### src/rtl/div_pkg.sv
// Shared definitions for the sequential restoring divider.
// Holds the controller state encoding, default operand widths and the
// constants that describe the divide-by-zero result.
package div_pkg;

    // Default dividend/quotient and divisor/remainder widths.
    localparam int DEF_DW = 8;
    localparam int DEF_VW = 4;

    // Iteration counter width for the default dividend width.
    localparam int CW = $clog2(DEF_DW);

    // Quotient reported when the divisor is zero: all ones.
    localparam logic [DEF_DW-1:0] DBZ_QUOTIENT = {DEF_DW{1'b1}};

    // Controller states.
    typedef enum logic [1:0] {
        IDLE = 2'd0,
        BUSY = 2'd1,
        DONE = 2'd2
    } state_e;

endpackage : div_pkg

### src/rtl/div_restore_step.sv
// One combinational restoring-division step.
// Shifts the next dividend bit into the partial remainder, trial-subtracts
// the divisor and reports the resulting quotient bit.
module div_restore_step
    import div_pkg::*;
#(
    parameter int VW = DEF_VW
) (
    input  logic [VW:0]   prem_in,
    input  logic          next_bit,
    input  logic [VW-1:0] divisor,
    output logic [VW:0]   prem_out,
    output logic          q_bit
);

    localparam int PW = VW + 1;
    localparam int TW = VW + 2;

    logic [TW-1:0] trial;
    logic [TW-1:0] divisor_ext;

    // Between steps the partial remainder is below the divisor, so its MSB
    // is zero; the full register is still folded into the trial value so the
    // compare never silently drops a set bit.
    always_comb begin
        trial       = {prem_in, next_bit};
        divisor_ext = {2'b00, divisor};
        if (trial >= divisor_ext) begin
            prem_out = PW'(trial - divisor_ext);
            q_bit    = 1'b1;
        end else begin
            prem_out = PW'(trial);
            q_bit    = 1'b0;
        end
    end

endmodule : div_restore_step

### src/rtl/seq_div_u8by4.sv
// Sequential unsigned restoring divider, DW-bit dividend by VW-bit divisor.
// One quotient bit per clock with valid/ready handshakes on both sides.
// The dividend register doubles as the quotient shift register: each step
// consumes its MSB and shifts the fresh quotient bit into its LSB.
// A zero divisor skips the iteration and reports all-ones with the
// low dividend bits as remainder and div_by_zero set.
module seq_div_u8by4
    import div_pkg::*;
#(
    parameter int DW = DEF_DW,
    parameter int VW = DEF_VW
) (
    input  logic          clk,
    input  logic          rst,
    input  logic          in_valid,
    output logic          in_ready,
    input  logic [DW-1:0] dividend,
    input  logic [VW-1:0] divisor,
    output logic          out_valid,
    input  logic          out_ready,
    output logic [DW-1:0] quotient,
    output logic [VW-1:0] remainder,
    output logic          div_by_zero
);

    // The package counter width covers the default build; other widths size
    // their own counter.
    localparam int CNT_W = (DW == DEF_DW) ? CW : $clog2(DW);

    // All-ones quotient at whatever width the block is built with.
    localparam logic [DW-1:0] DBZ_Q = {DW{DBZ_QUOTIENT[0]}};

    localparam logic [CNT_W-1:0] LAST_COUNT = CNT_W'(DW - 1);

    state_e state_q;
    state_e state_d;

    logic [DW-1:0]    shift_q;
    logic [DW-1:0]    shift_d;
    logic [VW:0]      prem_q;
    logic [VW:0]      prem_d;
    logic [VW-1:0]    divisor_q;
    logic [VW-1:0]    divisor_d;
    logic [CNT_W-1:0] count_q;
    logic [CNT_W-1:0] count_d;
    logic [DW-1:0]    quotient_q;
    logic [DW-1:0]    quotient_d;
    logic [VW-1:0]    remainder_q;
    logic [VW-1:0]    remainder_d;
    logic             dbz_q;
    logic             dbz_d;

    logic             start_op;
    logic             divisor_zero;
    logic             last_step;
    logic [VW:0]      step_prem;
    logic             step_bit;
    logic [DW-1:0]    shift_next;

    assign start_op     = in_valid && (state_q == IDLE);
    assign divisor_zero = (divisor == '0);
    assign last_step    = (state_q == BUSY) && (count_q == '0);
    assign shift_next   = {shift_q[DW-2:0], step_bit};

    // The single step instance is reused on every BUSY cycle.
    div_restore_step #(
        .VW (VW)
    ) u_step (
        .prem_in  (prem_q),
        .next_bit (shift_q[DW-1]),
        .divisor  (divisor_q),
        .prem_out (step_prem),
        .q_bit    (step_bit)
    );

    // Controller state register; reset aborts any operation in flight.
    always_ff @(posedge clk or posedge rst) begin
        if (rst) begin
            state_q <= IDLE;
        end else begin
            state_q <= state_d;
        end
    end

    // Next-state logic: zero divisors bypass BUSY, results wait for out_ready.
    always_comb begin
        state_d = state_q;
        case (state_q)
            IDLE: begin
                if (start_op) begin
                    state_d = divisor_zero ? DONE : BUSY;
                end
            end
            BUSY: begin
                if (last_step) begin
                    state_d = DONE;
                end
            end
            DONE: begin
                if (out_ready) begin
                    state_d = IDLE;
                end
            end
            default: begin
                state_d = IDLE;
            end
        endcase
    end

    // Handshake outputs decode the registered state only.
    always_comb begin
        in_ready  = (state_q == IDLE);
        out_valid = (state_q == DONE);
    end

    // Datapath next values: load on accept, one restoring step per BUSY cycle,
    // publish the result registers only when the final step completes.
    always_comb begin
        shift_d     = shift_q;
        prem_d      = prem_q;
        divisor_d   = divisor_q;
        count_d     = count_q;
        quotient_d  = quotient_q;
        remainder_d = remainder_q;
        dbz_d       = dbz_q;
        case (state_q)
            IDLE: begin
                if (start_op) begin
                    dbz_d = divisor_zero;
                    if (divisor_zero) begin
                        quotient_d  = DBZ_Q;
                        remainder_d = dividend[VW-1:0];
                    end else begin
                        shift_d   = dividend;
                        divisor_d = divisor;
                        prem_d    = '0;
                        count_d   = LAST_COUNT;
                    end
                end
            end
            BUSY: begin
                shift_d = shift_next;
                prem_d  = step_prem;
                count_d = count_q - CNT_W'(1);
                if (last_step) begin
                    quotient_d  = shift_next;
                    remainder_d = step_prem[VW-1:0];
                end
            end
            default: begin
            end
        endcase
    end

    // Datapath and result registers.
    always_ff @(posedge clk or posedge rst) begin
        if (rst) begin
            shift_q     <= '0;
            prem_q      <= '0;
            divisor_q   <= '0;
            count_q     <= '0;
            quotient_q  <= '0;
            remainder_q <= '0;
            dbz_q       <= 1'b0;
        end else begin
            shift_q     <= shift_d;
            prem_q      <= prem_d;
            divisor_q   <= divisor_d;
            count_q     <= count_d;
            quotient_q  <= quotient_d;
            remainder_q <= remainder_d;
            dbz_q       <= dbz_d;
        end
    end

    assign quotient    = quotient_q;
    assign remainder   = remainder_q;
    assign div_by_zero = dbz_q;

endmodule : seq_div_u8by4

### config.mk
export PLATFORM = ihp-sg13g2
export DESIGN_NAME = seq_div_u8by4
export DESIGN_NICKNAME = d
export VERILOG_FILES = /design/src/rtl/div_pkg.sv /design/src/rtl/div_restore_step.sv /design/src/rtl/seq_div_u8by4.sv
export SDC_FILE = /design/constraint.sdc
export NUM_CORES = 1
export LEC_CHECK = 0
export BUFFER_PORTS_ARGS = -buffer_cell sg13g2_buf_4
export CORE_ASPECT_RATIO = 1.5
export CORE_MARGIN = 20
export CORE_UTILIZATION = 35
export CTS_CLUSTER_SIZE = 5
export DETAILED_ROUTE_END_ITERATION = 16
export GPL_TIMING_DRIVEN = 0
export PLACE_DENSITY = 0.51
export SLEW_MARGIN = 10
export SYNTH_ARGS = -nofsm -noshare
export SYNTH_HDL_FRONTEND = slang
export SYNTH_SLANG_ARGS = --single-unit
export TNS_END_PERCENT = 20
### constraint.sdc
create_clock -name clk -period 1.5 [get_ports clk]
set_clock_uncertainty 0.15 [all_clocks]
set_input_delay 0.075 -clock clk [delete_from_list [all_inputs] [get_ports clk]]
set_output_delay 0.075 -clock clk [all_outputs]
set_load 0.01 [all_outputs]
### ihp-sg13g2_excerpts/config.mk
# Excerpt of ihp-sg13g2/config.mk
# The design's config.mk overrides what is set with ?=.
export DONT_USE_CELLS += \
sg13g2_lgcp_1 \
sg13g2_sighold \
sg13g2_slgcp_1 \
sg13g2_dfrbp_2
export IO_PLACER_V ?= Metal2
export IO_PLACER_H ?= Metal3
export MIN_ROUTING_LAYER    ?= Metal2
export MAX_ROUTING_LAYER    ?= Metal5
### ihp-sg13g2_excerpts/tech.lef
# Excerpt of ihp-sg13g2/lef/sg13g2_tech.lef
LAYER Metal1
  TYPE ROUTING ;
  DIRECTION HORIZONTAL ;
  PITCH 0.42 ;
  WIDTH 0.16 ;
END Metal1
LAYER Metal2
  TYPE ROUTING ;
  DIRECTION VERTICAL ;
  PITCH 0.48 ;
  WIDTH 0.20 ;
END Metal2
LAYER Metal3
  TYPE ROUTING ;
  DIRECTION HORIZONTAL ;
  PITCH 0.42 ;
  WIDTH 0.20 ;
END Metal3
LAYER Metal4
  TYPE ROUTING ;
  DIRECTION VERTICAL ;
  PITCH 0.48 ;
  WIDTH 0.20 ;
END Metal4
LAYER Metal5
  TYPE ROUTING ;
  DIRECTION HORIZONTAL ;
  PITCH 0.42 ;
  WIDTH 0.20 ;
END Metal5
# Excerpt of ihp-sg13g2/lef/sg13g2_stdcell.lef
SITE CoreSite
  CLASS CORE ;
  SIZE 0.48 BY 3.78 ;
END CoreSite
### ihp-sg13g2_excerpts/setRC.tcl
# Excerpt of ihp-sg13g2/setRC.tcl
# Resistance in kohm and capacitance in pF, per um of wire. Final timing uses extracted values instead.
set_layer_rc -layer Metal2 -resistance 2.53519E-03 -capacitance 1.69121E-04
set_layer_rc -layer Metal3 -resistance 1.54329E-03 -capacitance 1.82832E-04
set_layer_rc -layer Metal4 -resistance 6.31424E-04 -capacitance 1.66454E-04
set_layer_rc -layer Metal5 -resistance 6.84051E-04 -capacitance 8.57431E-05
set_wire_rc -signal -resistance 2.07259E-03 -capacitance 1.73072E-04
set_wire_rc -clock -resistance 2.48603E-03 -capacitance 1.44812E-04
### ihp-sg13g2_excerpts/cells.lib
/* Parts of the Liberty data used for synthesis and timing (excerpt, values as in the source).
   Cells: for some kinds of gate, the type with the most total area after synthesis (run 1). Some
   cells of the worst setup path after synthesis (run 1) are included. Some of that path's arcs have
   their delay table, in full. Other cells, attributes and tables are omitted. */
/* ihp-sg13g2/lib/sg13g2_stdcell_typ_1p20V_25C.lib */
library (sg13g2_stdcell_typ_1p20V_25C) {
  delay_model : table_lookup;
  capacitive_load_unit (1,pf);
  leakage_power_unit : "1pW";
  time_unit : "1ns";
  voltage_unit : "1V";
  nom_temperature : 25;
  nom_voltage : 1.2;
  operating_conditions (sg13g2_stdcell_typ_1p20V_25C) {
    process : 1;
    temperature : 25;
    voltage : 1.2;
  }
  lu_table_template (TIMING_DELAY_7x7ds1) {
    variable_1 : input_net_transition;
    variable_2 : total_output_net_capacitance;
  }
  cell (sg13g2_dfrbpq_1) {
    area : 48.9888;
    cell_leakage_power : 510.516;
    pin (Q) {
      direction : "output";
      function : "IQ";
    }
    pin (CLK) {
      direction : "input";
      capacitance : 0.00276968;
    }
    pin (D) {
      direction : "input";
      capacitance : 0.00141962;
    }
    pin (RESET_B) {
      direction : "input";
      capacitance : 0.00508666;
    }
    ff (IQ,IQN) {
      clear : "RESET_B'";
      clocked_on : "CLK";
      next_state : "D";
    }
  }
  cell (sg13g2_inv_1) {
    area : 5.4432;
    cell_leakage_power : 63.0032;
    pin (Y) {
      direction : "output";
      function : "!(A)";
    }
    pin (A) {
      direction : "input";
      capacitance : 0.00286745;
    }
  }
  cell (sg13g2_mux2_1) {
    area : 18.144;
    cell_leakage_power : 246.339;
    pin (X) {
      direction : "output";
      function : "(!S*A0)+(S*A1)";
    }
    pin (A0) {
      direction : "input";
      capacitance : 0.00278055;
    }
    pin (A1) {
      direction : "input";
      capacitance : 0.00288461;
    }
    pin (S) {
      direction : "input";
      capacitance : 0.00505031;
    }
  }
  cell (sg13g2_nand2b_2) {
    area : 14.5152;
    pin (Y) {
      direction : "output";
      function : "!(!A_N*B)";
      timing () {
        related_pin : "A_N";
        timing_sense : positive_unate;
        timing_type : combinational;
        cell_fall (TIMING_DELAY_7x7ds1) {
          index_1 ("0.0186, 0.0966, 0.174, 0.3294, 0.6408, 1.263, 2.5074");
          index_2 ("0.001, 0.0468, 0.078, 0.1296, 0.216, 0.36, 0.6");
          values ( \
            "0.0842136, 0.188233, 0.254974, 0.364938, 0.548765, 0.855287, 1.36588", \
            "0.122387, 0.226631, 0.293458, 0.40356, 0.587554, 0.894106, 1.40512", \
            "0.148539, 0.254066, 0.320917, 0.431082, 0.615266, 0.92166, 1.43262", \
            "0.18721, 0.295218, 0.362141, 0.472347, 0.656424, 0.963047, 1.47398", \
            "0.240283, 0.354225, 0.421262, 0.53126, 0.715459, 1.02227, 1.53309", \
            "0.305728, 0.43165, 0.497936, 0.608675, 0.79228, 1.09934, 1.60973", \
            "0.386684, 0.53154, 0.601177, 0.71073, 0.894434, 1.20021, 1.71059" \
          );
        }
      }
    }
    pin (A_N) {
      direction : "input";
      capacitance : 0.00219968;
    }
    pin (B) {
      direction : "input";
      capacitance : 0.00561566;
    }
  }
  cell (sg13g2_o21ai_1) {
    area : 9.072;
    cell_leakage_power : 126.64;
    pin (Y) {
      direction : "output";
      function : "!((A1+A2)*B1)";
    }
    pin (A1) {
      direction : "input";
      capacitance : 0.00337155;
    }
    pin (A2) {
      direction : "input";
      capacitance : 0.0033406;
    }
    pin (B1) {
      direction : "input";
      capacitance : 0.00320963;
    }
  }
  cell (sg13g2_or4_2) {
    area : 16.3296;
    pin (X) {
      direction : "output";
      function : "(A+B+C+D)";
      timing () {
        related_pin : "A";
        timing_sense : positive_unate;
        timing_type : combinational;
        cell_rise (TIMING_DELAY_7x7ds1) {
          index_1 ("0.0186, 0.0966, 0.174, 0.3294, 0.6408, 1.263, 2.5074");
          index_2 ("0.001, 0.0468, 0.078, 0.1296, 0.216, 0.36, 0.6");
          values ( \
            "0.0777149, 0.153337, 0.197693, 0.269986, 0.390379, 0.590247, 0.922793", \
            "0.123099, 0.198971, 0.24329, 0.31562, 0.435811, 0.635739, 0.967983", \
            "0.156137, 0.23381, 0.277842, 0.350056, 0.47021, 0.670208, 1.00252", \
            "0.205406, 0.287605, 0.331518, 0.403628, 0.523565, 0.723244, 1.05582", \
            "0.277735, 0.367601, 0.411169, 0.482074, 0.601479, 0.800931, 1.1329", \
            "0.378711, 0.484601, 0.529251, 0.599717, 0.71932, 0.917149, 1.24878", \
            "0.507869, 0.637601, 0.686415, 0.758511, 0.876854, 1.0736, 1.40455" \
          );
        }
      }
    }
    pin (A) {
      direction : "input";
      capacitance : 0.00256792;
    }
    pin (B) {
      direction : "input";
      capacitance : 0.00249513;
    }
    pin (C) {
      direction : "input";
      capacitance : 0.0024635;
    }
    pin (D) {
      direction : "input";
      capacitance : 0.00237806;
    }
  }
}
Use of the excerpt's cells after synthesis (run 1)
- instances and area (library cell ; count ; area (um^2)):
    dfrbpq_1 ; 35 ; 1714.6
    o21ai_1 ; 27 ; 244.9
    mux2_1 ; 12 ; 217.7
    inv_1 ; 25 ; 136.1
    nand2b_2 ; 2 ; 29.0
    or4_2 ; 1 ; 16.3
    other types (28) ; 118 ; 1246.1
    all cells ; 220 ; 3604.8

Worst setup path after synthesis (run 1), arc by arc
No wires, ideal clock.
- kind: reg-to-reg
- launch clock arrival: 0.0000 ns
- arcs (library cell ; timing arc ; edges ; input slew (ns) ; fanout ; output load (pF) ; arc delay (ns)):
    dfrbpq_1 ; CLK->Q ; rise->fall ; 0.0000 ; 5 ; 0.0130 ; 0.1747
    nand2b_2 ; A_N->Y ; fall->fall ; 0.0489 ; 8 ; 0.0257 ; 0.1551
    a221oi_1 ; A1->Y ; fall->rise ; 0.0919 ; 2 ; 0.0083 ; 0.1992
    or4_2 ; A->X ; rise->rise ; 0.1720 ; 4 ; 0.0122 ; 0.1742
    a22oi_1 ; A2->Y ; rise->fall ; 0.0455 ; 2 ; 0.0062 ; 0.0816
    a221oi_1 ; A2->Y ; fall->rise ; 0.0775 ; 1 ; 0.0014 ; 0.1452
- arrival: 0.9299 ns
- required time: 1.2116 ns
- path slack: 0.2817 ns

==> results of run 1 <==
-- worst reg2reg max path, delay by kind of cell, from the launching register on --
kind / cells / stage delay [ns]
compound gates: 3 / 0.50
simple gates: 2 / 0.27
flops: 1 / 0.18
buf+inv: 2 / 0.19
-- how the worst max path moves through the flow --
| stage | end | slack, ns | cells past startpoint |
|---|---|---|---|
| 2_1_floorplan | remainder[1] | 0.28 | 5 |
| 3_5_place_dp | count_q[1] | 0.004 | 7 |
| 5_1_grt | remainder[1] | 0.0003 | 7 |
| 6_report | remainder[1] | 0.06 | 7 |
| 4_1_cts | remainder[1] | 0.005 | 7 |
| 3_3_place_gp | remainder[1] | 0.03 | 5 |
-- report_power, final --
part | switching, W | internal, W
clock network | 0.000231 | 0.000230
registers | 0.000190 | 0.00184
logic | 0.00103 | 0.000968
total | 0.00145 | 0.00303
-- per-stage QoR --
stage                     hold WS (ns)  power [W]
after floorplan                 0.0206    0.00325
after global placement          0.0966    0.00385
after detailed placement        0.0987    0.00391
after CTS                        0.108    0.00440
after global routing            0.0842    0.00477
final                           0.0793    0.00448
-- cell type report --
class / instances / share of cell area [%]
clock inverters: 5 / 0.588
repair buffers: 69 / 18.5
inverters: 25 / 2.94
plain buffers: 12 / 3.45
clock buffers: 9 / 2.82
flip-flops and latches: 35 / 37.0
multi-input cells: 148 / 34.6
-- cell usage in the layout (no fill, tap or decap) --
cell type,netlist,layout
mux2_2,1,1
xor2_1,2,2
mux2_1,12,12
nor2b_2,2,2
inv_1,25,30
and3_1,2,2
nor2b_1,3,3
or4_2,1,1
and2_1,2,2
o21ai_1,27,27
dfrbpq_1,35,35
nand3_1,3,3
nor3_1,5,5
nand2b_2,2,3
xnor2_1,1,1
buf_2,2,9
nor3_2,1,1
buf_8,2,2
dlygate4sd3_1,0,14
or2_2,1,1
nor2_1,9,9
buf_1,3,21
a21o_1,4,4
nand2_1,18,18
a22oi_1,11,11
buf_4,5,44
and4_2,0,1
a221oi_1,6,6
nand4_1,6,6
nand2b_1,8,7
nand3b_1,3,3
nor2_2,2,2
nor4_2,2,2
or2_1,2,2
a21oi_1,11,11
-- cells by family after synthesis --
kind of cell | share of synthesized area (%)
and+or+nand+nor | 19.7
AOI/OAI and AO/OA | 16.7
buffers and inverters | 8.20
DFF | 47.6
muxes | 6.59
xor gates and xnor gates | 1.21
-- metal layers --
metal   routed length [µm]  up-vias  global-route usage [%]
Metal1                   -      956                       -
Metal2                4990      825                    17.5
Metal3                3010       16                    7.22
Metal4                 109        0                       0
Metal5                   0        -                       0
-- what timing repair did --
item	in CTS	in global routing
setup buffers	0	11
pin swaps	2	5
hold buffers	14	0
setup endpoints to repair	3	20
resized for setup	1	7
endpoints found under the hold margin	17	0
-- registers in the layout, summed over array words and instances (netlist names) --
register and count:
state_q 2, div_by_zero 1, remainder 4, prem_q 5, shift_q 8, quotient 8
divisor_q 4, count_q 3
==> flow_summary.toml, run 1 <==
[cells_and_area]
fillers = 630
stdcell_area_um2 = 4630
diodes = 0
multi_input_area_um2 = 1600
fin_util_pct = 46.3
final_nets = 316
regArea_um2 = 1710
area_growth_pct = 28.4
drive_gt1_share_pct = 22.8
layoutNonFillerInstCount = 303

[detailed_routing]
detail_route.vias_per_cell = 5.93
first_pass_iters = 4
antenna_left = 0
drc = 0
vias = 1797
drt-total-wl_um = 8110
wl_per_cell_um = 26.8
drt_iter0_drc = 108

[clock_tree]
h-tree-depth = 3
clk_pin_slew_ns = 0.04
cts_tree = "built"
cts_buffer_depth = 2
cts_sinks = 35
cts_root_buffer = "buf_4"
clock_latency_ns = 0.23
numCtsBuffers = 9

[place]
place_ws_ns = 0.00419
place_inst = 264
dp_hpwl_um = 6200
port_buffers = 30
dpl_cell_area_um2 = 4140
place.gp.congestion = 0.499

[timing]
rsz0062_at_grt = "false"
min_period_ns = 1.44
hold_viol_final = 0
setup_slack_ns = 0.0630
tightest_slew_ns = 0.260
slew_viol_final = 0
drv_fanout = 0
max_freq_mhz = 696
relSlewSlack_pct = 89.6
finalSetupTns_ns = 0
setup_viol = 0
min_period_over_period_pct = 95.8

[synthesis]
ys_ff_latch = 35
synth_flop_cell = "dfrbpq_1"
synth_area_leaders = "dfrbpq_1, o21ai_1, mux2_1"
syn_avg_cell_area_um2 = 16.4
yosysTopAreaCellShare_pct = 47.6
synth.distinct_cells = 34
netlist_area_um2 = 3610
synth_fp_nets = 236
syn_inst = 220
yosys_warnings = 1
seq_area_frac_synth_pct = 47.6
synthTopCellsByCount = "dfrbpq_1, o21ai_1, inv_1"
synth.largest_area_cell = "dfrbpq_1"
yosysMostFrequentCell = "dfrbpq_1"

[floorplan]
design.die.area_um2 = 20200
dieHeight_um = 164
ioPinCount = 31
start_util_pct = 36.1
core_area_um2 = 9990
taps = 0
die_width_um = 123
rows = 32

[hold_path]
hold_path_depth = 4
hp-class = "primary input to register"
holdCritStartpoint = "divisor[3]"
min_to = "div_by_zero"

[setup_path]
start_kind = "register"
critPathMaxStageDelay_ns = 0.22
worstPathMaxFanout = 8
cp_cell_sequence = "buf_4 > buf_2 > nand2b_1 > a221oi_1 > or4_2 > a22oi_1 > a221oi_1"
crit_path_frequent_cell = "a221oi_1"
reg2reg_depth = 7
crit_start = "divisor_q[3]"
critPathCaptureType = "register"
crit_required_ns = 1.43
critical-path-top-delay-family = "compound AO/OA/AOI/OAI gates"
crit_slowest_cell = "a221oi_1"
r2r-start = "divisor_q[3]"
cp_num_buf_inv = 2
critical_path_class = "register to register"
ff2ff_setup_slack_ns = 0.06
reg2reg_to = "remainder[1]"
arrival_ns = 1.37

[run_status]
outcome = "finished, final reports clean"

[global_route]
grt_pass1_vias = 1793
grt_use_total_pct = 5.79
grt_overflow = 0
grt_pass1_wl_um = 12400
grt_max_degree = 9
antenna_found_initial = 0

[pwr]
vdd_drop_max_uv = 10800
powerDensity_nw_per_um2 = 969
p_leak_nw = 359

[run]
maxCapViolations = 0
Power figures use the tool's default switching activity.
==> run 2, diff against run 1 <==
--- a/config.mk
+++ b/config.mk
@@ -8,11 +8,11 @@
 export BUFFER_PORTS_ARGS = -buffer_cell sg13g2_buf_4
 export CORE_ASPECT_RATIO = 1.5
 export CORE_MARGIN = 20
-export CORE_UTILIZATION = 35
+export CORE_UTILIZATION = 57
 export CTS_CLUSTER_SIZE = 5
 export DETAILED_ROUTE_END_ITERATION = 16
 export GPL_TIMING_DRIVEN = 0
-export PLACE_DENSITY = 0.51
+export PLACE_DENSITY = 0.78
 export SLEW_MARGIN = 10
 export SYNTH_ARGS = -nofsm -noshare
 export SYNTH_HDL_FRONTEND = slang
==> run 2 against run 1 <==
Effect of this change:
- power up 0.30%
- clock-buffer cell count is the same
- register-to-register slack worse by 0.03 ns
- critical path depth fell by 1
- critical endpoint is now remainder[0]
- via count grew 6.6%
- cell count grew 0.33%
==> flow_summary.toml, run 2 (same netlist as run 1, synthesis figures left out) <==
[place]
dpl_cell_area_um2 = 4150
dp_hpwl_um = 5800
place_ws_ns = 0.00625
place_inst = 265
port_buffers = 30
place.gp.congestion = 0.489

[timing]
relSlewSlack_pct = 89.4
setup_viol = 0
drv_fanout = 0
hold_viol_final = 0
max_freq_mhz = 683
setup_slack_ns = 0.0358
tightest_slew_ns = 0.267
slew_viol_final = 0
min_period_ns = 1.46
finalSetupTns_ns = 0
min_period_over_period_pct = 97.6

[cells_and_area]
fillers = 279
mostFrequentLayoutCells = "buf_4, dfrbpq_1, inv_1"
drive_gt1_share_pct = 21.1
final_common_cell = "buf_4"
area_growth_pct = 27.7
stdcell_area_um2 = 4600
fin_util_pct = 75.8
diodes = 0
layoutNonFillerInstCount = 304
multi_input_area_um2 = 1590
regArea_um2 = 1710
final_nets = 317

[setup_path]
critical-path-top-delay-family = "simple AND/OR/NAND/NOR gates"
reg2reg_to = "remainder[0]"
r2r-start = "prem_q[0]"
cp_cell_sequence = "nand2b_2 > a221oi_1 > buf_1 > nor4_2 > nor2_2 > a221oi_1"
ff2ff_setup_slack_ns = 0.04
critPathMaxStageDelay_ns = 0.26
arrival_ns = 1.39
cp_num_buf_inv = 1
critPathCaptureType = "register"
critical_path_class = "register to register"
crit_slowest_cell = "nor4_2"
start_kind = "register"
reg2reg_depth = 6
worstPathMaxFanout = 6
crit_cells = 6
crit_path_frequent_cell = "a221oi_1"
crit_required_ns = 1.43

[clock_tree]
h-tree-depth = 3
cts_root_buffer = "buf_4"
numCtsBuffers = 9
cts_sinks = 35
clock_latency_ns = 0.22
clk_pin_slew_ns = 0.04
cts_buffer_depth = 2
cts_tree = "built"

[global_route]
grt_pass1_wl_um = 12000
grt_max_degree = 9
grt_overflow = 0
grt_pass1_vias = 1819
grt_use_total_pct = 7.81
antenna_found_initial = 0

[floorplan]
core_area_um2 = 6080
dieHeight_um = 137
design.die.area_um2 = 14400
taps = 0
ioPinCount = 31
die_width_um = 105
start_util_pct = 59.3
rows = 25

[hold_path]
holdCritStartpoint = "in_valid"
min_to = "div_by_zero"
hold_path_depth = 4
hp-class = "primary input to register"

[detailed_routing]
vias = 1915
antenna_left = 0
wl_per_cell_um = 25.9
detail_route.vias_per_cell = 6.30
first_pass_iters = 4
drt_iter0_drc = 115
drc = 0
drt-total-wl_um = 7880

[pwr]
p_leak_nw = 125
powerDensity_nw_per_um2 = 977
vdd_drop_max_uv = 11400

[run]
maxCapViolations = 0

[run_status]
outcome = "finished, final reports clean"
==> run 2: changes by cell type in the layout (fill, tap and decap cells not counted), sizes merged <==
| cell | previous run | this run |
|---|---|---|
| buf | 76 | 79 |
| dlygate4sd3 | 14 | 12 |
==> run 2: through the flow <==
step / hold slack, ns / total power, W
2_1_floorplan: 0.0206 / 0.00325
3_3_place_gp: 0.0947 / 0.00378
3_5_place_dp: 0.0932 / 0.00389
4_1_cts: 0.000152 / 0.00436
5_1_grt: 0.000174 / 0.00475
6_report: 0.00781 / 0.00450
==> run 2: worst reg2reg max path: stages (launching register included) <==
cell and delay (ns):
dfrbpq_1 0.25, nand2b_2 0.15, a221oi_1 0.11, buf_1 0.10, nor4_2 0.26, nor2_2 0.13, a221oi_1 0.16
==> run 2: timing repair <==
item	in CTS	in global routing
pin swaps	2	6
hold buffers	12	0
endpoints found under the hold margin	15	0
setup buffers	0	13
resized for setup	0	4
setup endpoints to repair	2	15
==> run 2: final cells by class <==
cell class	count	area share, %
clock inverter	5	0.591
inverter	25	2.96
multi-input combinational	148	34.6
buffer	12	3.47
timing repair buffer	70	18.3
clock buffer	9	2.84
sequential	35	37.2
==> run 2: per-layer routing <==
layer	wire length (µm)	share of wire [%]	vias up	global-route usage (%)
Metal3	2810	36	56	9.83
Metal4	346	4.4	0	0.0999
Metal5	0	0	-	0
Metal1	-	-	958	-
Metal2	4730	60	901	22.9
==> run 2: power breakdown <==
part / switching (W) / total, W / internal (W)
logic: 0.00105 / 0.00202 / 0.000963
registers: 0.000192 / 0.00203 / 0.00184
clock network: 0.000223 / 0.000453 / 0.000229
==> run 2: worst max-delay path by stage <==
| stage | from | end | slack (ns) |
|---|---|---|---|
| 2_1_floorplan | shift_q[7] | remainder[1] | 0.28 |
| 3_3_place_gp | shift_q[7] | remainder[1] | 0.08 |
| 3_5_place_dp | prem_q[2] | remainder[0] | 0.006 |
| 4_1_cts | divisor_q[3] | remainder[1] | 0.003 |
| 5_1_grt | prem_q[0] | remainder[1] | -0.03 |
| 6_report | prem_q[0] | remainder[0] | 0.04 |
